The PDK used here is ASAP7 with modified .lib files: the timing, capacitance and power values were changed, while the .lef, .gds and wire RC files are unchanged. All results below are for the modified .lib, and differ from what the original PDK gives.

--- src/rtl/decade_phase_tracker_pkg.sv ---
// decade_phase_tracker_pkg
// Shared types and helpers for the Johnson-decade phase tracker.
//   state_t       : tracker FSM states (SYNC / TRACK / FAULT)
//   bcd_t         : one BCD digit
//   PHASE_A0      : phase code for Johnson state 0
//   phase_dec_t   : decoded phase (valid flag + index)
//   phase_decode(): one-hot to index, valid only for exactly one set bit
package decade_phase_tracker_pkg;

    typedef enum logic [1:0] {
        SYNC  = 2'd0,
        TRACK = 2'd1,
        FAULT = 2'd2
    } state_t;

    typedef logic [3:0] bcd_t;

    localparam logic [9:0] PHASE_A0 = 10'b0000000001;
    localparam bcd_t       BCD_MAX  = 4'd9;

    typedef struct packed {
        logic       valid;
        logic [3:0] idx;
    } phase_dec_t;

    function automatic phase_dec_t phase_decode(input logic [9:0] phase);
        phase_dec_t r;
        // Exactly one bit set: non-zero and clearing the lowest set bit leaves zero.
        r.valid = (phase != 10'd0) && ((phase & (phase - 10'd1)) == 10'd0);
        r.idx   = 4'd0;
        for (int i = 0; i < 10; i++) begin
            if (phase[i]) begin
                r.idx = 4'(i);
            end
        end
        return r;
    endfunction

endpackage

--- src/rtl/decade_phase_tracker_bcd_decade_stage.sv ---
// bcd_decade_stage
// One registered BCD digit of the decade cascade.
//   clk, rst : clock, async active-high reset
//   clr      : synchronous clear of the digit
//   cin      : increment request from the stage below
//   digit    : registered BCD value 0..9
//   cout     : combinational carry, high when cin arrives while digit is 9
module bcd_decade_stage
    import decade_phase_tracker_pkg::*;
(
    input  logic clk,
    input  logic rst,
    input  logic clr,
    input  logic cin,
    output bcd_t digit,
    output logic cout
);

    assign cout = cin && (digit == BCD_MAX);

    always_ff @(posedge clk or posedge rst) begin
        if (rst) begin
            digit <= 4'd0;
        end else if (clr) begin
            digit <= 4'd0;
        end else if (cin) begin
            digit <= (digit == BCD_MAX) ? 4'd0 : digit + 4'd1;
        end
    end

endmodule

--- src/rtl/decade_phase_tracker.sv ---
// decade_phase_tracker
// Samples the ten one-hot phase lines of a Johnson decade counter, checks
// that they form a legal code stepping in sequence, and counts completed
// decades into a BCD cascade.
//   clk, rst : clock, async active-high reset
//   phase    : one-hot phase, bit i set in Johnson state i
//   clr      : synchronous clear of counts and fault (highest priority)
//   units    : BCD units digit (index of last accepted phase)
//   decades  : NDEC BCD digits, [3:0] is the tens digit
//   locked   : high while tracking
//   fault    : sticky illegal code / illegal transition flag
//   wrap     : one-cycle pulse when the full count rolls all-9 -> all-0
// Build option: define PHASE_SEQ_CHECK_EN to fault on a legal but
// out-of-sequence phase; otherwise such a phase resynchronises the units.
//
// state | meaning
// SYNC  | counts held at 0, waiting for phase a0
// TRACK | following the phase sequence and counting decades
// FAULT | counts frozen, fault set, leaves only on clr or rst
module decade_phase_tracker
    import decade_phase_tracker_pkg::*;
#(
    parameter int unsigned NDEC = 2
) (
    input  logic                clk,
    input  logic                rst,
    input  logic [9:0]          phase,
    input  logic                clr,
    output logic [3:0]          units,
    output logic [4*NDEC-1:0]   decades,
    output logic                locked,
    output logic                fault,
    output logic                wrap
);

    state_t     state;
    logic [3:0] prev_idx;
    phase_dec_t dec;
    logic [3:0] succ_idx;
    logic       is_succ;
    logic [NDEC:0] carry;

    assign dec      = phase_decode(phase);
    assign succ_idx = (prev_idx == 4'd9) ? 4'd0 : prev_idx + 4'd1;
    assign is_succ  = dec.valid && (dec.idx == succ_idx);

    // Only an accepted 9 -> 0 step feeds the cascade; the carry ripples
    // through every stage in the same cycle.
    assign carry[0] = (state == TRACK) && !clr && is_succ && (prev_idx == 4'd9);

    for (genvar g = 0; g < NDEC; g++) begin : g_stage
        bcd_decade_stage u_stage (
            .clk   (clk),
            .rst   (rst),
            .clr   (clr),
            .cin   (carry[g]),
            .digit (decades[4*g +: 4]),
            .cout  (carry[g+1])
        );
    end

    always_ff @(posedge clk or posedge rst) begin
        if (rst) begin
            state    <= SYNC;
            prev_idx <= 4'd0;
            units    <= 4'd0;
            locked   <= 1'b0;
            fault    <= 1'b0;
            wrap     <= 1'b0;
        end else if (clr) begin
            state    <= SYNC;
            prev_idx <= 4'd0;
            units    <= 4'd0;
            locked   <= 1'b0;
            fault    <= 1'b0;
            wrap     <= 1'b0;
        end else begin
            // Carry out of the top stage means every digit was 9.
            wrap <= carry[NDEC];
            case (state)
                SYNC: begin
                    if (phase == PHASE_A0) begin
                        state    <= TRACK;
                        prev_idx <= 4'd0;
                        units    <= 4'd0;
                        locked   <= 1'b1;
                    end
                end
                TRACK: begin
                    if (!dec.valid) begin
                        state  <= FAULT;
                        locked <= 1'b0;
                        fault  <= 1'b1;
                    end else if (dec.idx == prev_idx) begin
                        // stalled upstream counter: hold
                    end else if (is_succ) begin
                        units    <= dec.idx;
                        prev_idx <= dec.idx;
                    end else begin
`ifdef PHASE_SEQ_CHECK_EN
                        state  <= FAULT;
                        locked <= 1'b0;
                        fault  <= 1'b1;
`else
                        units    <= dec.idx;
                        prev_idx <= dec.idx;
`endif
                    end
                end
                FAULT: begin
                    locked <= 1'b0;
                    fault  <= 1'b1;
                end
                default: begin
                    state  <= FAULT;
                    locked <= 1'b0;
                    fault  <= 1'b1;
                end
            endcase
        end
    end

endmodule

--- config.mk ---
export PLATFORM = asap7
export DESIGN_NAME = decade_phase_tracker
export DESIGN_NICKNAME = d
export VERILOG_FILES = /design/src/rtl/decade_phase_tracker_pkg.sv /design/src/rtl/decade_phase_tracker_bcd_decade_stage.sv /design/src/rtl/decade_phase_tracker.sv
export SDC_FILE = /design/constraint.sdc
export NUM_CORES = 1
export LEC_CHECK = 0
export BUFFER_PORTS_ARGS = -buffer_cell BUFx2_ASAP7_75t_R
export CAP_MARGIN = 5
export CORE_UTILIZATION = 53
export CORNER = WC
export CTS_BUF_LIST = BUFx4_ASAP7_75t_R BUFx8_ASAP7_75t_R
export CTS_CLUSTER_SIZE = 20
export DETAILED_ROUTE_END_ITERATION = 8
export GPL_TIMING_DRIVEN = 0
export HOLD_SLACK_MARGIN = 10.0
export PLACE_DENSITY = 0.8
export SETUP_SLACK_MARGIN = 5.0
export SYNTH_ARGS = -nofsm -noshare
export SYNTH_HDL_FRONTEND = slang
export SYNTH_SLANG_ARGS = --single-unit
export WC_NLDM_LIB_FILES = /design/modified/asap7sc7p5t_AO_RVT_SS_nldm_211120.lib /design/modified/asap7sc7p5t_INVBUF_RVT_SS_nldm_220122.lib /design/modified/asap7sc7p5t_OA_RVT_SS_nldm_211120.lib /design/modified/asap7sc7p5t_SIMPLE_RVT_SS_nldm_211120.lib /design/modified/asap7sc7p5t_SEQ_RVT_SS_nldm_220123.lib
--- constraint.sdc ---
# times in ps, capacitances in fF
create_clock -name clk -period 742 [get_ports clk]
set_input_delay 111.3 -clock clk [delete_from_list [all_inputs] [get_ports clk]]
set_output_delay 111.3 -clock clk [all_outputs]
set_load 5 [all_outputs]
--- asap7_excerpts/config.mk ---
# Excerpt of asap7/config.mk
# A value set with ?= is a default, which the design's own settings replace.
export DONT_USE_CELLS          = *x1p*_ASAP7* *xp*_ASAP7*
export DONT_USE_CELLS          += SDF* ICG*
export PLACE_DENSITY ?= 0.60
export MIN_ROUTING_LAYER       ?= M2
export MIN_CLK_ROUTING_LAYER   ?= M4
export MAX_ROUTING_LAYER       ?= M7
--- asap7_excerpts/tech.lef ---
# Excerpt of asap7/lef/asap7_tech_1x_201209.lef
LAYER M2
  TYPE ROUTING ;
  DIRECTION HORIZONTAL ;
  WIDTH 0.018 ;
  PITCH 0.045 0.036 ;
END M2
LAYER M3
  TYPE ROUTING ;
  DIRECTION VERTICAL ;
  PITCH 0.036 ;
  WIDTH 0.018 ;
END M3
LAYER M4
  TYPE ROUTING ;
  DIRECTION HORIZONTAL ;
  PITCH 0.048 ;
  WIDTH 0.024 ;
END M4
LAYER M5
  TYPE ROUTING ;
  DIRECTION VERTICAL ;
  PITCH 0.048 ;
  WIDTH 0.024 ;
END M5
LAYER M6
  TYPE ROUTING ;
  DIRECTION HORIZONTAL ;
  PITCH 0.064 ;
  WIDTH 0.032 ;
END M6
LAYER M7
  TYPE ROUTING ;
  DIRECTION VERTICAL ;
  PITCH 0.064 ;
  WIDTH 0.032 ;
  TYPE ROUTING ;
  DIRECTION VERTICAL ;
END M7
# Excerpt of asap7/lef/asap7sc7p5t_28_R_1x_220121a.lef
SITE asap7sc7p5t
  CLASS CORE ;
  SIZE 0.054 BY 0.270 ;
END asap7sc7p5t
--- asap7_excerpts/setRC.tcl ---
# Excerpt of asap7/setRC.tcl
# Resistance in kohm and capacitance in fF, per um of wire. Final timing uses extracted values instead.
set_layer_rc -layer M2 -resistance 4.62311E-02 -capacitance 1.84542E-01
set_layer_rc -layer M3 -resistance 3.63251E-02 -capacitance 1.53955E-01
set_layer_rc -layer M4 -resistance 2.03083E-02 -capacitance 1.89434E-01
set_layer_rc -layer M5 -resistance 1.93005E-02 -capacitance 1.71593E-01
set_layer_rc -layer M6 -resistance 1.18619E-02 -capacitance 1.76146E-01
set_layer_rc -layer M7 -resistance 1.25311E-02 -capacitance 1.47030E-01
set_wire_rc -signal -resistance 3.23151E-02 -capacitance 1.73323E-01
set_wire_rc -clock -resistance 5.13971E-02 -capacitance 1.44549E-01
--- asap7_excerpts/modified/cells.lib ---
/* modified .lib (not the original values) */
/* An excerpt, not the whole library; the values are the modified ones that the flow read. Cells:
   for some kinds of gate, the type with the most total area after synthesis of the first run. It
   also covers part of the worst setup path after synthesis of the first run. Delay tables are given
   for some arcs of that path, cut to the rows and columns near its slews and loads. Of an arc's
   conditions, only those that set its delay on the path are kept. Further tables are examples, with
   their first few index points only. All files have the units and conditions of the first. Other
   cells, attributes and tables are omitted. */
/* /design/modified/asap7sc7p5t_AO_RVT_SS_nldm_211120.lib (modified) */
library (asap7sc7p5t_AO_RVT_SS_nldm_211120) {
  delay_model : table_lookup;
  capacitive_load_unit (1,ff);
  leakage_power_unit : "1pW";
  time_unit : "1ps";
  voltage_unit : "1V";
  nom_voltage : 0.63;
  lu_table_template (delay_template_7x7_x1) {
    variable_1 : input_net_transition;
    variable_2 : total_output_net_capacitance;
  }
  cell (AO21x1_ASAP7_75t_R) {
    area : 0.08748;
    leakage_power () {
      value : 2489.09;
    }
    pin (Y) {
      direction : output;
      function : "(A1 * A2) + (B)";
      timing () {
        related_pin : "A1";
        timing_sense : positive_unate;
        timing_type : combinational;
        cell_rise (delay_template_7x7_x1) {
          index_1 ("5, 10, 20");
          index_2 ("0.72, 1.44, 2.88");
          values ( \
            "39.0033, 47.303, 62.5942", \
            "40.9993, 49.3038, 64.5928", \
            "44.8596, 53.11, 68.404" \
          );
        }
      }
    }
    pin (A1) {
      direction : input;
      capacitance : 0.617407;
    }
    pin (A2) {
      direction : input;
      capacitance : 0.633902;
    }
    pin (B) {
      direction : input;
      capacitance : 0.634969;
    }
  }
}
/* /design/modified/asap7sc7p5t_INVBUF_RVT_SS_nldm_220122.lib (modified) */
library (asap7sc7p5t_INVBUF_RVT_SS_nldm_211120) {
  lu_table_template (delay_template_7x7_x1) {
    variable_1 : input_net_transition;
    variable_2 : total_output_net_capacitance;
  }
  power_lut_template (power_template_7x7_x1) {
    variable_1 : input_transition_time;
    variable_2 : total_output_net_capacitance;
  }
  cell (BUFx6f_ASAP7_75t_R) {
    area : 0.1458;
    leakage_power () {
      value : 10353.6;
    }
    pin (Y) {
      direction : output;
      function : "A";
      timing () {
        related_pin : "A";
        timing_sense : positive_unate;
        timing_type : combinational;
        cell_fall (delay_template_7x7_x1) {
          index_1 ("40, 80, 160");
          index_2 ("2.88, 5.76, 11.52");
          values ( \
            "42.4697, 46.5245, 53.2075", \
            "54.5266, 58.8863, 65.9681", \
            "70.4318, 75.2487, 82.8228" \
          );
        }
      }
    }
    pin (A) {
      direction : input;
      capacitance : 1.19759;
    }
  }
  cell (INVx1_ASAP7_75t_R) {
    area : 0.04374;
    leakage_power () {
      value : 813.232;
    }
    pin (Y) {
      direction : output;
      function : "!A";
      timing () {
        related_pin : "A";
        timing_sense : negative_unate;
        timing_type : combinational;
        cell_fall (delay_template_7x7_x1) {
          index_1 ("40, 80, 160, 320");
          index_2 ("5.76, 11.52, 23.04");
          values ( \
            "74.3135, 119.278, 208.983", \
            "99.3773, 144.761, 233.693", \
            "137.169, 194.068, 285.209", \
            "188.942, 269.493, 383.885" \
          );
        }
      }
      internal_power () {
        related_pin : "A";
        rise_power (power_template_7x7_x1) {
          index_1 ("5, 10");
          index_2 ("0.72, 1.44, 2.88");
          values ( \
            "0.11793, 0.119751, 0.121045", \
            "0.114559, 0.117154, 0.11868" \
          );
        }
      }
    }
    pin (A) {
      direction : input;
      capacitance : 0.862361;
    }
  }
}
/* /design/modified/asap7sc7p5t_OA_RVT_SS_nldm_211120.lib (modified) */
library (asap7sc7p5t_OA_RVT_SS_nldm_211120) {
  lu_table_template (delay_template_7x7_x1) {
    variable_1 : input_net_transition;
    variable_2 : total_output_net_capacitance;
  }
  cell (OA211x2_ASAP7_75t_R) {
    area : 0.11664;
    leakage_power () {
      value : 2154.93;
    }
    pin (Y) {
      direction : output;
      function : "(A1 * B * C) + (A2 * B * C)";
    }
    pin (A1) {
      direction : input;
      capacitance : 0.461568;
    }
    pin (A2) {
      direction : input;
      capacitance : 0.491031;
    }
    pin (B) {
      direction : input;
      capacitance : 0.372241;
    }
    pin (C) {
      direction : input;
      capacitance : 0.382659;
    }
  }
  cell (OAI21x1_ASAP7_75t_R) {
    area : 0.11664;
    pin (Y) {
      direction : output;
      function : "(!A1 * !A2) + (!B)";
      timing () {
        related_pin : "B";
        timing_sense : negative_unate;
        timing_type : combinational;
        when : "(!A1 * A2)";
        cell_rise (delay_template_7x7_x1) {
          index_1 ("40, 80, 160");
          index_2 ("0.72, 1.44");
          values ( \
            "17.8479, 22.1225", \
            "23.2031, 29.2591", \
            "30.3639, 38.4985" \
          );
        }
      }
    }
    pin (A1) {
      direction : input;
      capacitance : 1.0488;
    }
    pin (A2) {
      direction : input;
      capacitance : 0.891854;
    }
    pin (B) {
      direction : input;
      capacitance : 1.19091;
    }
  }
}
/* /design/modified/asap7sc7p5t_SIMPLE_RVT_SS_nldm_211120.lib (modified) */
library (asap7sc7p5t_SIMPLE_RVT_SS_nldm_211120) {
  lu_table_template (delay_template_7x7_x1) {
    variable_1 : input_net_transition;
    variable_2 : total_output_net_capacitance;
  }
  power_lut_template (power_template_7x7_x1) {
    variable_1 : input_transition_time;
    variable_2 : total_output_net_capacitance;
  }
  cell (AND3x1_ASAP7_75t_R) {
    area : 0.08748;
    leakage_power () {
      value : 1417.33;
    }
    pin (Y) {
      direction : output;
      function : "(A * B * C)";
      timing () {
        related_pin : "A";
        timing_sense : positive_unate;
        timing_type : combinational;
        cell_rise (delay_template_7x7_x1) {
          index_1 ("5, 10, 20");
          index_2 ("0.72, 1.44, 2.88");
          values ( \
            "34.3048, 40.5453, 51.3717", \
            "35.5997, 41.8034, 52.6608", \
            "38.5679, 44.7899, 55.6396" \
          );
        }
      }
    }
    pin (A) {
      direction : input;
      capacitance : 0.795569;
    }
    pin (B) {
      direction : input;
      capacitance : 0.741143;
    }
    pin (C) {
      direction : input;
      capacitance : 0.739997;
    }
  }
  cell (MAJx2_ASAP7_75t_R) {
    area : 0.13122;
    leakage_power () {
      value : 2529.21;
    }
    pin (Y) {
      direction : output;
      function : "(A * B) + (A * C) + (B * C)";
      timing () {
        related_pin : "A";
        timing_sense : positive_unate;
        timing_type : combinational;
        cell_rise (delay_template_7x7_x1) {
          index_1 ("5, 10, 20");
          index_2 ("1.44, 2.88, 5.76");
          values ( \
            "41.223, 48.8794, 62.1379", \
            "43.206, 50.8411, 64.1157", \
            "47.3622, 54.9805, 68.23" \
          );
        }
      }
    }
    pin (A) {
      direction : input;
      capacitance : 0.661497;
    }
    pin (B) {
      direction : input;
      capacitance : 1.24501;
    }
    pin (C) {
      direction : input;
      capacitance : 1.05032;
    }
  }
  cell (NAND2x1_ASAP7_75t_R) {
    area : 0.08748;
    leakage_power () {
      value : 1886.82;
    }
    pin (Y) {
      direction : output;
      function : "(!A) + (!B)";
      timing () {
        related_pin : "A";
        timing_sense : negative_unate;
        timing_type : combinational;
        cell_rise (delay_template_7x7_x1) {
          index_1 ("5, 10");
          index_2 ("0.72, 1.44, 2.88");
          values ( \
            "20.8328, 27.4385, 40.3718", \
            "23.1211, 29.7836, 42.7705" \
          );
        }
      }
    }
    pin (A) {
      direction : input;
      capacitance : 1.3781;
    }
    pin (B) {
      direction : input;
      capacitance : 1.37742;
    }
  }
  cell (NOR2x1_ASAP7_75t_R) {
    area : 0.08748;
    leakage_power () {
      value : 1636.56;
    }
    pin (Y) {
      direction : output;
      function : "(!A * !B)";
      timing () {
        related_pin : "A";
        timing_sense : negative_unate;
        timing_type : combinational;
        cell_rise (delay_template_7x7_x1) {
          index_1 ("5, 10, 20");
          index_2 ("0.72, 1.44");
          values ( \
            "16.4547, 21.9419", \
            "18.3806, 23.9085", \
            "21.7146, 27.2837" \
          );
        }
      }
      internal_power () {
        related_pin : "B";
        rise_power (power_template_7x7_x1) {
          index_1 ("5, 10, 20");
          index_2 ("0.72, 1.44, 2.88");
          values ( \
            "0.145041, 0.147152, 0.148311", \
            "0.141152, 0.143684, 0.145802", \
            "0.138015, 0.140075, 0.143237" \
          );
        }
      }
    }
    pin (A) {
      direction : input;
      capacitance : 1.04363;
    }
    pin (B) {
      direction : input;
      capacitance : 1.06078;
    }
  }
  cell (OR3x1_ASAP7_75t_R) {
    area : 0.08748;
    pin (Y) {
      direction : output;
      function : "(A) + (B) + (C)";
      timing () {
        related_pin : "B";
        timing_sense : positive_unate;
        timing_type : combinational;
        cell_fall (delay_template_7x7_x1) {
          index_1 ("80, 160, 320");
          index_2 ("0.72, 1.44, 2.88");
          values ( \
            "86.7805, 95.4735, 109.534", \
            "103.082, 112.215, 126.755", \
            "127.601, 137.521, 152.93" \
          );
        }
      }
    }
    pin (A) {
      direction : input;
      capacitance : 0.67549;
    }
    pin (B) {
      direction : input;
      capacitance : 0.628411;
    }
    pin (C) {
      direction : input;
      capacitance : 0.629052;
    }
  }
  cell (OR4x2_ASAP7_75t_R) {
    area : 0.11664;
    pin (Y) {
      direction : output;
      function : "(A) + (B) + (C) + (D)";
      timing () {
        related_pin : "D";
        timing_sense : positive_unate;
        timing_type : combinational;
        cell_fall (delay_template_7x7_x1) {
          index_1 ("10, 20, 40, 80");
          index_2 ("1.44, 2.88, 5.76, 11.52");
          values ( \
            "108.152, 119.237, 136.47, 164.129", \
            "110.951, 122.025, 139.28, 166.923", \
            "115.674, 126.737, 144.001, 171.589", \
            "124.388, 135.458, 152.634, 180.232" \
          );
        }
      }
    }
    pin (A) {
      direction : input;
      capacitance : 0.679458;
    }
    pin (B) {
      direction : input;
      capacitance : 0.624555;
    }
    pin (C) {
      direction : input;
      capacitance : 0.621637;
    }
    pin (D) {
      direction : input;
      capacitance : 0.643641;
    }
  }
  cell (OR5x1_ASAP7_75t_R) {
    area : 0.11664;
    leakage_power () {
      value : 1737.19;
    }
    pin (Y) {
      direction : output;
      function : "(A) + (B) + (C) + (D) + (E)";
      timing () {
        related_pin : "C";
        timing_sense : positive_unate;
        timing_type : combinational;
        cell_fall (delay_template_7x7_x1) {
          index_1 ("10, 20, 40");
          index_2 ("0.72, 1.44");
          values ( \
            "103.095, 113.792", \
            "105.895, 116.564", \
            "111.005, 121.706" \
          );
        }
      }
    }
    pin (A) {
      direction : input;
      capacitance : 0.594161;
    }
    pin (B) {
      direction : input;
      capacitance : 0.534729;
    }
    pin (C) {
      direction : input;
      capacitance : 0.532829;
    }
    pin (D) {
      direction : input;
      capacitance : 0.534403;
    }
    pin (E) {
      direction : input;
      capacitance : 0.580154;
    }
  }
  cell (TIEHIx1_ASAP7_75t_R) {
    area : 0.04374;
    leakage_power () {
      value : 1.48965;
    }
    pin (H) {
      direction : output;
      function : "1";
    }
  }
  cell (XNOR2x2_ASAP7_75t_R) {
    area : 0.16038;
    leakage_power () {
      value : 4591.94;
    }
    pin (Y) {
      direction : output;
      function : "(A * B) + (!A * !B)";
      timing () {
        related_pin : "A";
        timing_sense : positive_unate;
        timing_type : combinational;
        when : "B";
        cell_rise (delay_template_7x7_x1) {
          index_1 ("5, 10, 20");
          index_2 ("1.44, 2.88");
          values ( \
            "29.3256, 34.7376", \
            "30.5426, 35.9566", \
            "32.9413, 38.3453" \
          );
        }
      }
    }
    pin (A) {
      direction : input;
      capacitance : 0.875125;
    }
    pin (B) {
      direction : input;
      capacitance : 0.833027;
    }
  }
}
/* /design/modified/asap7sc7p5t_SEQ_RVT_SS_nldm_220123.lib (modified) */
library (asap7sc7p5t_SEQ_RVT_SS_nldm_220123) {
  lu_table_template (delay_template_7x7) {
    variable_1 : input_net_transition;
    variable_2 : total_output_net_capacitance;
  }
  power_lut_template (passive_power_template_7x1) {
    variable_1 : input_transition_time;
  }
  cell (DFFASRHQNx1_ASAP7_75t_R) {
    area : 0.37908;
    leakage_power () {
      value : 7808.56;
    }
    pin (QN) {
      direction : output;
      function : "IQN";
      timing () {
        related_pin : "CLK";
        timing_sense : non_unate;
        timing_type : rising_edge;
        cell_rise (delay_template_7x7) {
          index_1 ("5, 10");
          index_2 ("0.72, 1.44, 2.88");
          values ( \
            "115.379, 127.819, 148.447", \
            "118.197, 130.66, 151.282" \
          );
        }
      }
    }
    pin (CLK) {
      direction : input;
      capacitance : 0.464361;
      internal_power () {
        when : "(!D * !RESETN * !SETN * !QN)";
        rise_power (passive_power_template_7x1) {
          index_1 ("5, 10, 20");
          values ( \
            "0.263212, 0.261263, 0.258175" \
          );
        }
      }
    }
    pin (D) {
      direction : input;
      capacitance : 0.564758;
    }
    pin (RESETN) {
      direction : input;
      capacitance : 0.753307;
    }
    pin (SETN) {
      direction : input;
      capacitance : 1.09826;
    }
    ff (IQN,IQNN) {
      clear : "!SETN";
      clocked_on : "CLK";
      next_state : "!D";
      preset : "!RESETN";
    }
  }
}
(results with the modified .lib)
==> Cells and area after synthesis of the first run, for the excerpt's cell types <==
{ "synth_cells_by_type": {"columns": ["cell_type", "n", "total_area_um2"], "rows": [
  ["DFFASRHQNx1", 17, 6.444],
  ["NOR2x1", 14, 1.225],
  ["INVx1", 25, 1.094],
  ["OR5x1", 9, 1.050],
  ["AND3x1", 10, 0.875],
  ["OA211x2", 7, 0.816],
  ["OAI21x1", 7, 0.816],
  ["BUFx6f", 5, 0.729],
  ["OR3x1", 8, 0.700],
  ["XNOR2x2", 4, 0.642],
  ["AO21x1", 7, 0.612],
  ["OR4x2", 4, 0.467],
  ["NAND2x1", 3, 0.262],
  ["MAJx2", 1, 0.131],
  ["TIEHIx1", 1, 0.044],
  ["types not in the excerpt (19)", 50, 5.613],
  ["total", 172, 21.520]
]} }

==> Worst setup path after synthesis of the first run, arc by arc <==
No wires, ideal clock.
{ "synth_launch": {"path_kind": "register -> register", "launch_clock_arrival_ps": 0.0} }
{ "synth_arcs": {"columns": ["cell_type", "pins", "edges", "input_transition_ps", "load_cap_fF", "cell_delay_ps"], "rows": [
  ["DFFASRHQNx1", "CLK to QN", "rise to rise", 0.0, 2.60, 141.6],
  ["INVx1", "A to Y", "rise to fall", 89.1, 8.64, 127.0],
  ["OR3x1", "B to Y", "fall to fall", 159.9, 1.07, 107.5],
  ["OR5x1", "C to Y", "fall to fall", 39.5, 0.64, 109.7],
  ["OR4x2", "D to Y", "fall to fall", 39.8, 3.88, 132.7],
  ["BUFx6f", "A to Y", "fall to fall", 62.4, 8.37, 56.6],
  ["OR5x1", "E to Y", "fall to fall", 27.4, 1.19, 120.0],
  ["OAI21x1", "B to Y", "fall to rise", 51.0, 0.56, 18.3]
]} }
{ "synth_path_end": {"t_arrival_ps": 813.3, "required_time_ps": 684.0, "slack_ps": -129.3} }

(results with the modified .lib)
==> flow_summary.ini, run 1 <==
[clock_network]
cts-root-buf = BUFx4
cts.clk_slew.worst_paths_ps = 37
clkLatencyLatePin_ps = 89
cts_buffers = 3
htreeDepth = 1
cts_resized = 0
postCtsHoldBufs = 0
tritoncts_num_sinks = 17
cts_tree = built
clockBufferDepth = 2

[job]
max_cap_violations = 0

[worst_hold_path]
min_path_type = primary input to asynchronous set/reset pin

[power]
ir_worst_vdd_mv = 0.684
power.density_cell_area_mw_per_mm2 = 1420
leakagePower_uw = 0.497

[sta]
slew-limit-headroom_pct = 53.8
finalHoldViolations = 0
final-setup-viol-count = 1
period_needed_ps = 744
clock_skew_ps = 5.54
final_max_slew_viol_count = 0
grt_setup_unrepaired = true
post-route-period-util_pct = 100
max_clock_freq_mhz = 1340
post-route-worst-setup-slack_ps = -1.89
worstMarginPinSlew_ps = 148

[yosys]
netlist_top_cells_area = DFFASRHQNx1, NOR2x1, INVx1
yosys.cell_count.top_type = INVx1
syn-mean-instance-area_um2 = 0.125
count_of_state_elements_after_synthesis = 17
ys_dominant_reg_cell = DFFASRHQNx1
synth.yosys.warnings = 1
netlist_instances = 172
yosys.cell_types.count = 34
synth_top_area_share_pct = 29.9
share_of_flip_flops_with_an_asynchronous_set_or_reset_after_synthesis_pct = 100
synth-seq-area-share_pct = 29.9
synthTopCellsByCount = INVx1, DFFASRHQNx1, NOR2x1
synth_top_area_cell = DFFASRHQNx1
syn_area_um2 = 21.5

[floorplan]
chipWidth_um = 8.37
floorplan.rows = 23
start_util_pct = 54.8
top_level_pins = 28
fp.coreArea_um2 = 39.2
design.die.area_um2 = 70.1
floorplan.die.height_um = 8.37

[critical_path]
crit_path_cell_trace = INVx1 > OR4x1 > OR5x1 > OR4x2 > BUFx6f > OR5x1 > OAI21x1
worst_path_required_ps = 794
worst-setup-path-type = flop to flop
crit_path_frequent_cell = OR5x1
cp_top_family = simple AND/OR/NAND/NOR gates
critical_path_buffer_and_inverter_count = 2
cp.arrival_ps = 796
timing.critical_path.from_type = flop
critPathCaptureType = flop
cp_max_fo = 5
timing.critical_path.slowest_cell_delay_ps = 147
crit_path_top_delay_cell = DFFASRHQNx1

[drt]
routed_via_density = 6.62
routed_wirelength_um = 429
route.antenna.remaining_nets = 0
dr.pass1.iters = 3
m3RoutedLength_um = 225
drc = 0
route.layer.m2.wl_um = 142
top_layer_used = M5
vias = 1807
dr.first_iter.drc_count = 31
route.m4.wl_um = 40
post_drt_wl_per_cell_um = 1.57

[global_route]
globalRoute.totalOverflow = 0
grt_max_degree = 11
number_of_global_route_vias_before_repair = 1720
overall_global_routing_usage_pct = 7.93
grt_pass1_wl_um = 713

[cells_and_area]
finalNetCount = 241
antenna_cells = 0
post-route-cell-area_um2 = 26.7
final_layout_size_suffix_gt1_share_pct = 40.5
finalCoreUtilization_pct = 67.9
area.growth.synth_to_final_pct = 23.8
fillCellCount = 226

[placement]
post_dp_cell_area_um2 = 25.4
place_worst_setup_slack_ps = -127
hpwl_um = 337
finalWeightedCongestion = 0.495
io_buffer_count = 23

[status]
run_status = finished, violations left
violations = setup timing
[worst paths after layout]
path                                from                           to  slack (ps)  depth (start not counted)
worst min register to register     fault                        fault         149                          1
max in group asynchronous            rst                  prev_idx[0]         615                          3
worst min-delay path                 rst                  prev_idx[3]          24                          2
worst max register to register  state[1]  g_stage[0].u_stage.digit[2]          -2                          7
worst max-delay path            state[1]  g_stage[0].u_stage.digit[2]          -2                          7
min in group clk                     clr                     state[1]         110                          3
[sequential cells by signal, indices dropped and copies added (netlist names)]
register               flops
prev_idx                   4
state                      2
g_stage.u_stage.digit      8
fault                      1
locked                     1
wrap                       1
[report_power, final]
group | switching, uW | total [uW] | internal (uW)
Clock | 6.75 | 13.3 | 6.57
Sequential | 0.264 | 15.1 | 14.8
Combinational | 5.46 | 9.54 | 3.65
[stage by stage]
step                      power (uW)  instances  setup TNS [ps]  hold WS (ps)
final                           37.9        273           -1.89          23.8
after global routing            39.2        273           -97.3          22.3
after CTS                       38.1        272           -3.95          23.2
after detailed placement        25.0        258            -648           133
after global placement          24.6        257            -599           147
after floorplan                 22.7        188            -351           142
[cell families after synthesis]
family / share of synthesized area (%)
AO/OA/AOI/OAI: 20.5
AND/OR/NAND/NOR: 34.1
buffers and inverters: 11.6
adder cells (fa/ha/maj): 0.610
XOR/XNOR: 2.98
other: 0.203
flip-flops: 29.9
[cell usage in the layout, fill, tap and decap left out, types with 2 or more instances in the layout]
cell and n:
OR5x1 9, BUFx3 2, OR4x2 4, AND3x1 10
INVx1 22, NOR2x1 14, BUFx6f 6, AND4x1 4
OR4x1 4, DFFASRHQNx1 17, AO22x1 3, NOR3x1 4
BUFx4 5, OA211x2 7, TIEHIx1 17, BUFx2 38
OAI22x1 2, AND2x2 5, OA21x2 4, OR3x1 8
AO21x1 7, OAI21x1 7, NAND2x1 3, OR2x2 8
INVx2 3, AO221x2 2, XNOR2x2 4
[layout make-up]
class                           instances  area, um2  area share [%]
Buffer                                 13       1.40            5.25
Clock buffer                            4      0.408            1.53
Inverter                               25       1.14            4.27
Multi-Input combinational cell        116       12.5            47.0
Sequential cell                        17       6.44            24.2
Tap cell                               46       1.34            5.03
Tie cell                               17      0.744            2.79
Timing Repair Buffer                   35       2.64            9.90
[repair_timing]
| action | 4_1_cts | 5_1_grt |
|---|---|---|
| gates cloned | 0 | 0 |
| endpoints found under the setup margin | 8 | 6 |
| pin swaps | 1 | 2 |
| setup buffers | 10 | 1 |
| hold endpoints to repair | 0 | 0 |
[per-layer routing]
layer  GRT usage, %  vias to the layer above
M1                -                      702
M2             16.0                      965
M3             17.1                      118
M4             2.90                       22
M5             2.48                        0
M6                0                        0
M7                0                        -
Power figures use the tool's default switching activity.
==> run 2: changes to the inputs <==
Settings changed: BUFFER_PORTS_ARGS -buffer_cell BUFx2_ASAP7_75t_R to default, CORE_UTILIZATION 53 to 55, DONT_BUFFER_PORTS from default to 1, PLACE_DENSITY 0.8 to 0.76, RECOVER_POWER from default to 50, SKIP_CTS_REPAIR_TIMING from default to 1.
(results with the modified .lib)
==> flow_summary.ini, run 2 (synthesis results as in run 1) <==
[status]
run_status = finished, violations left
violations = setup timing

[critical_path]
crit_path_top_delay_cell = DFFASRHQNx1
worst_path_required_ps = 791
cp_max_fo = 8
crit_path_frequent_cell = OR5x1
timing.critical_path.slowest_cell_delay_ps = 175
timing.critical_path.from_type = flop
critPathCaptureType = flop
rrSetupSlack_ps = -95
crit_path_cell_trace = INVx2 > OR3x1 > OR5x1 > OR4x2 > BUFx6f > OR5x1 > OAI21x1
cp.arrival_ps = 887
worst-setup-path-type = flop to flop
worst-r2r-cell-count = 7

[global_route]
number_of_global_route_vias_before_repair = 1534
grt_pass1_wl_um = 662
grt_max_degree = 11
globalRoute.totalOverflow = 0
overall_global_routing_usage_pct = 7.57

[drt]
route.antenna.remaining_nets = 0
route.m4.wl_um = 49
drc = 0
dr.first_iter.drc_count = 33
dr.pass1.iters = 3
routed_via_density = 6.76
vias = 1664
route.layer.m2.wl_um = 141
routed_wirelength_um = 405
post_drt_wl_per_cell_um = 1.65
m3RoutedLength_um = 198

[floorplan]
floorplan.rows = 22
floorplan.die.height_um = 8.26
design.die.area_um2 = 68.1
fp.coreArea_um2 = 36.9
start_util_pct = 58.3
chipWidth_um = 8.26
top_level_pins = 28

[cells_and_area]
antenna_cells = 0
most-common-layout-cells = INVx1, DFFASRHQNx1, TIEHIx1
finalNetCount = 216
seq_area_um2 = 6.44
final_common_cell = INVx1
finalCoreUtilization_pct = 66.8
area.growth.synth_to_final_pct = 14.5
combined_area_of_the_multi_input_logic_cells_um2 = 12.5
largest_register = g_stage.u_stage.digit
reg.largest.list = g_stage.u_stage.digit (8), prev_idx (4), state (2)
largest_register_ff_count = 8
final_layout_size_suffix_gt1_share_pct = 33.2
fillCellCount = 208

[power]
power_switching_share_pct = 34.8
share_clk_of_total_power_pct = 36.3
power_frac_comb_pct = 22.0
p_seq_share_pct = 41.7
leakagePower_uw = 0.408
switching_power_total_uw = 12.6
ir_worst_vdd_mv = 0.584
power.density_cell_area_mw_per_mm2 = 1470
power_report.internal_total_uw = 23.1

[clock_network]
clockBufferDepth = 2
cts.clk_slew.worst_paths_ps = 41
htreeDepth = 1
clkLatencyLatePin_ps = 91
cts_tree = built
cts_buffers = 3
tritoncts_num_sinks = 17
cts-root-buf = BUFx4

[sta]
post-route-period-util_pct = 113
final_max_slew_viol_count = 0
worstMarginPinSlew_ps = 201
finalHoldViolations = 0
clock_skew_ps = 4.93
slew-limit-headroom_pct = 37.2
grt_setup_unrepaired = true
max_clock_freq_mhz = 1190
period_needed_ps = 837
final-setup-viol-count = 8
post-route-worst-setup-slack_ps = -95.5
whs_ps = 32.2

[placement]
finalWeightedCongestion = 0.494
hpwl_um = 329
io_buffer_count = 0

[worst_hold_path]
min_path_type = primary input to asynchronous set/reset pin

[job]
max_cap_violations = 0
[run 2: layout make-up]
cell class / count / area share, %
Multi-Input combinational cell: 116 / 50.9
Timing Repair Buffer: 10 / 2.96
Inverter: 25 / 4.62
Clock inverter: 1 / 0.237
Buffer: 13 / 5.68
Sequential cell: 17 / 26.2
Clock buffer: 3 / 1.24
Tap cell: 44 / 5.21
Tie cell: 17 / 3.02
[run 2: power by group through the flow]
stage / combinational [uW] / sequential (uW) / clock (uW)
floorplan: 7.17 / 15.5 / 0
global placement: 7.63 / 15.5 / 0
detailed placement: 7.95 / 15.6 / 0
CTS: 7.96 / 15.1 / 13.0
global route: 8.31 / 15.1 / 13.8
finish: 7.94 / 15.1 / 13.1
[run 2: through the flow]
step	setup WS, ps	area (um2)	cells	TNS [ps]	total power, uW
after floorplan	-94.2	22.2	188	-351	22.7
after global placement	-134	23.5	232	-662	23.2
after detailed placement	-138	23.7	233	-685	23.5
after CTS	-142	24.1	237	-719	36.0
after global routing	-108	24.6	246	-699	37.1
final	-95.5	24.6	246	-596	36.1
[run 2: final timing paths]
kind                        startpoint                     endpoint
max                        prev_idx[1]  g_stage[1].u_stage.digit[2]
min                                rst  g_stage[1].u_stage.digit[0]
max reg2reg                prev_idx[1]  g_stage[1].u_stage.digit[2]
min reg2reg                      fault                        fault
max in group asynchronous          rst                     state[1]
min in group clk                   clr                     state[1]
[run 2: routing by layer]
metal,up-vias,share of wire [%],GRT usage (%)
M7,-,0,0
M6,0,0,0
M5,0,3.7,2.06
M4,16,12,3.32
M3,116,49,15.7
M2,880,35,15.7
M1,652,-,-
[run 2: worst max-delay path: cells and delay by family, from the launching register on]
kind,cells,cell delay [ps]
simple gates,4,449
flops,1,175
buf+inv,2,150
compound gates,1,20
==> run 3: changes to the inputs <==
Settings changed: GPL_TIMING_DRIVEN 0 to default.
(results with the modified .lib)
==> flow_summary.ini, run 3 (synthesis results as in run 1) <==
[critical_path]
critPathCaptureType = flop
cp.arrival_ps = 793
critPathLaunch = prev_idx[2]
worst-r2r-cell-count = 7
rr_startpoint = prev_idx[2]
cp_max_fo = 7
worst-setup-path-type = flop to flop
timing.critical_path.from_type = flop
worst_path_required_ps = 784

[global_route]
grt_pass1_wl_um = 660
gr-usage-m4_pct = 2.95
gr-usage-m2_pct = 17.0
grt-busiest-layer = M2
global_routing_m3_resource_utilization_pct = 14.8
globalRoute.totalOverflow = 0
grt_max_degree = 18
number_of_global_route_vias_before_repair = 1522
overall_global_routing_usage_pct = 7.53

[sta]
period_needed_ps = 751
post-route-worst-setup-slack_ps = -8.61
final-setup-viol-count = 4
finalHoldViolations = 0
clock_skew_ps = 4.34
grt_setup_unrepaired = true
max_clock_freq_mhz = 1330
final_max_slew_viol_count = 18
whs_ps = 22.6
post-route-period-util_pct = 101
worstMarginPinSlew_ps = 384
slew-limit-headroom_pct = -20.1

[drt]
dr.first_iter.drc_count = 62
vias = 1735
drc = 0
dr.pass1.iters = 4
routed_wirelength_um = 424
post_drt_wl_per_cell_um = 1.68
routed_via_density = 6.86
route.antenna.remaining_nets = 0

[cells_and_area]
largest_register = g_stage.u_stage.digit
combined_area_of_the_multi_input_logic_cells_um2 = 12.6
layout.cells.non_filler = 253
final_layout_size_suffix_gt1_share_pct = 35.4
seq_area_um2 = 6.44
fillCellCount = 212
finalNetCount = 223
area.growth.synth_to_final_pct = 15.7
post-route-cell-area_um2 = 24.9
final_common_cell = BUFx2
largest_register_ff_count = 8
antenna_cells = 0
reg.largest.list = g_stage.u_stage.digit (8), prev_idx (4), state (2)
most-common-layout-cells = BUFx2, INVx1, DFFASRHQNx1, TIEHIx1, NOR2x1

[clock_network]
cts.clk_slew.worst_paths_ps = 40
cts_tree = built
tritoncts_num_sinks = 17
cts-root-buf = BUFx4
cts_buffers = 3
htreeDepth = 1
clockBufferDepth = 2
clkLatencyLatePin_ps = 89

[floorplan]
design.die.area_um2 = 68.1
start_util_pct = 58.3
fp.coreArea_um2 = 36.9
top_level_pins = 28
floorplan.die.height_um = 8.26
floorplan.rows = 22
chipWidth_um = 8.26

[status]
violations = slew limit, setup timing
run_status = finished, violations left

[power]
power.density_cell_area_mw_per_mm2 = 1390
leakagePower_uw = 0.428
ir_worst_vdd_mv = 0.691

[worst_hold_path]
min_path_type = primary input to flop
min_from = clr
worstHoldPathCells = 3

[placement]
finalWeightedCongestion = 0.522
post_dp_cell_area_um2 = 24.0
place.detailed.instances = 244
hpwl_um = 330
io_buffer_count = 0

[job]
max_cap_violations = 0
run 3: cell types whose count changed in the layout (fill, tap and decap cells not counted), sizes merged:
| cell | delta |
|---|---|
| BUF | +7 |
run 3: critical path: stages, from the launching register on:
cell and delay [ps]:
DFFASRHQNx1 160, INVx2 39, OR3x1 88, OR5x1 114, OR4x2 142, BUFx6f 56, NOR2x2 23, AO32x1 79
run 3: final timing paths:
path                       slack [ps]                           to
hold / removal                     23  g_stage[0].u_stage.digit[1]
setup / recovery                   -9  g_stage[1].u_stage.digit[3]
setup reg to reg                   -9  g_stage[1].u_stage.digit[3]
max in group asynchronous         561  g_stage[0].u_stage.digit[2]
hold reg to reg                   151                        fault
min in group asynchronous          97                         wrap
run 3: area by class of cell:
| cell class | count | share of cell area, % |
|---|---|---|
| inverter | 25 | 4.51 |
| tap | 44 | 5.15 |
| tie | 17 | 2.99 |
| timing repair buffer | 30 | 9.43 |
| sequential | 17 | 25.9 |
| clock buffer | 3 | 1.23 |
| clock inverter | 1 | 0.234 |
| multi-input combinational | 116 | 50.6 |
run 3: per-stage QoR:
stage          setup WS [ps]  power [uW]  util, %  setup TNS, ps
4_1_cts                -22.6        34.5     66.2          -24.5
2_1_floorplan          -94.2        22.7        -           -351
3_5_place_dp           -63.3        22.0     65.2           -251
6_report               -8.61        34.7     67.5          -26.7
3_3_place_gp           -40.1        22.0     65.2           -144
5_1_grt                -25.4        35.7     67.5           -118
run 3: report_power, final:
part,switching [uW],internal [uW]
clock,7.62,5.30
sequential,0.278,14.7
combinational,3.64,2.68
run 3: layer usage:
metal	vias to the layer above	wire length [um]
M1	666	-
M2	940	160
M3	109	203
M4	20	42
M5	0	16
M6	0	0
M7	-	0
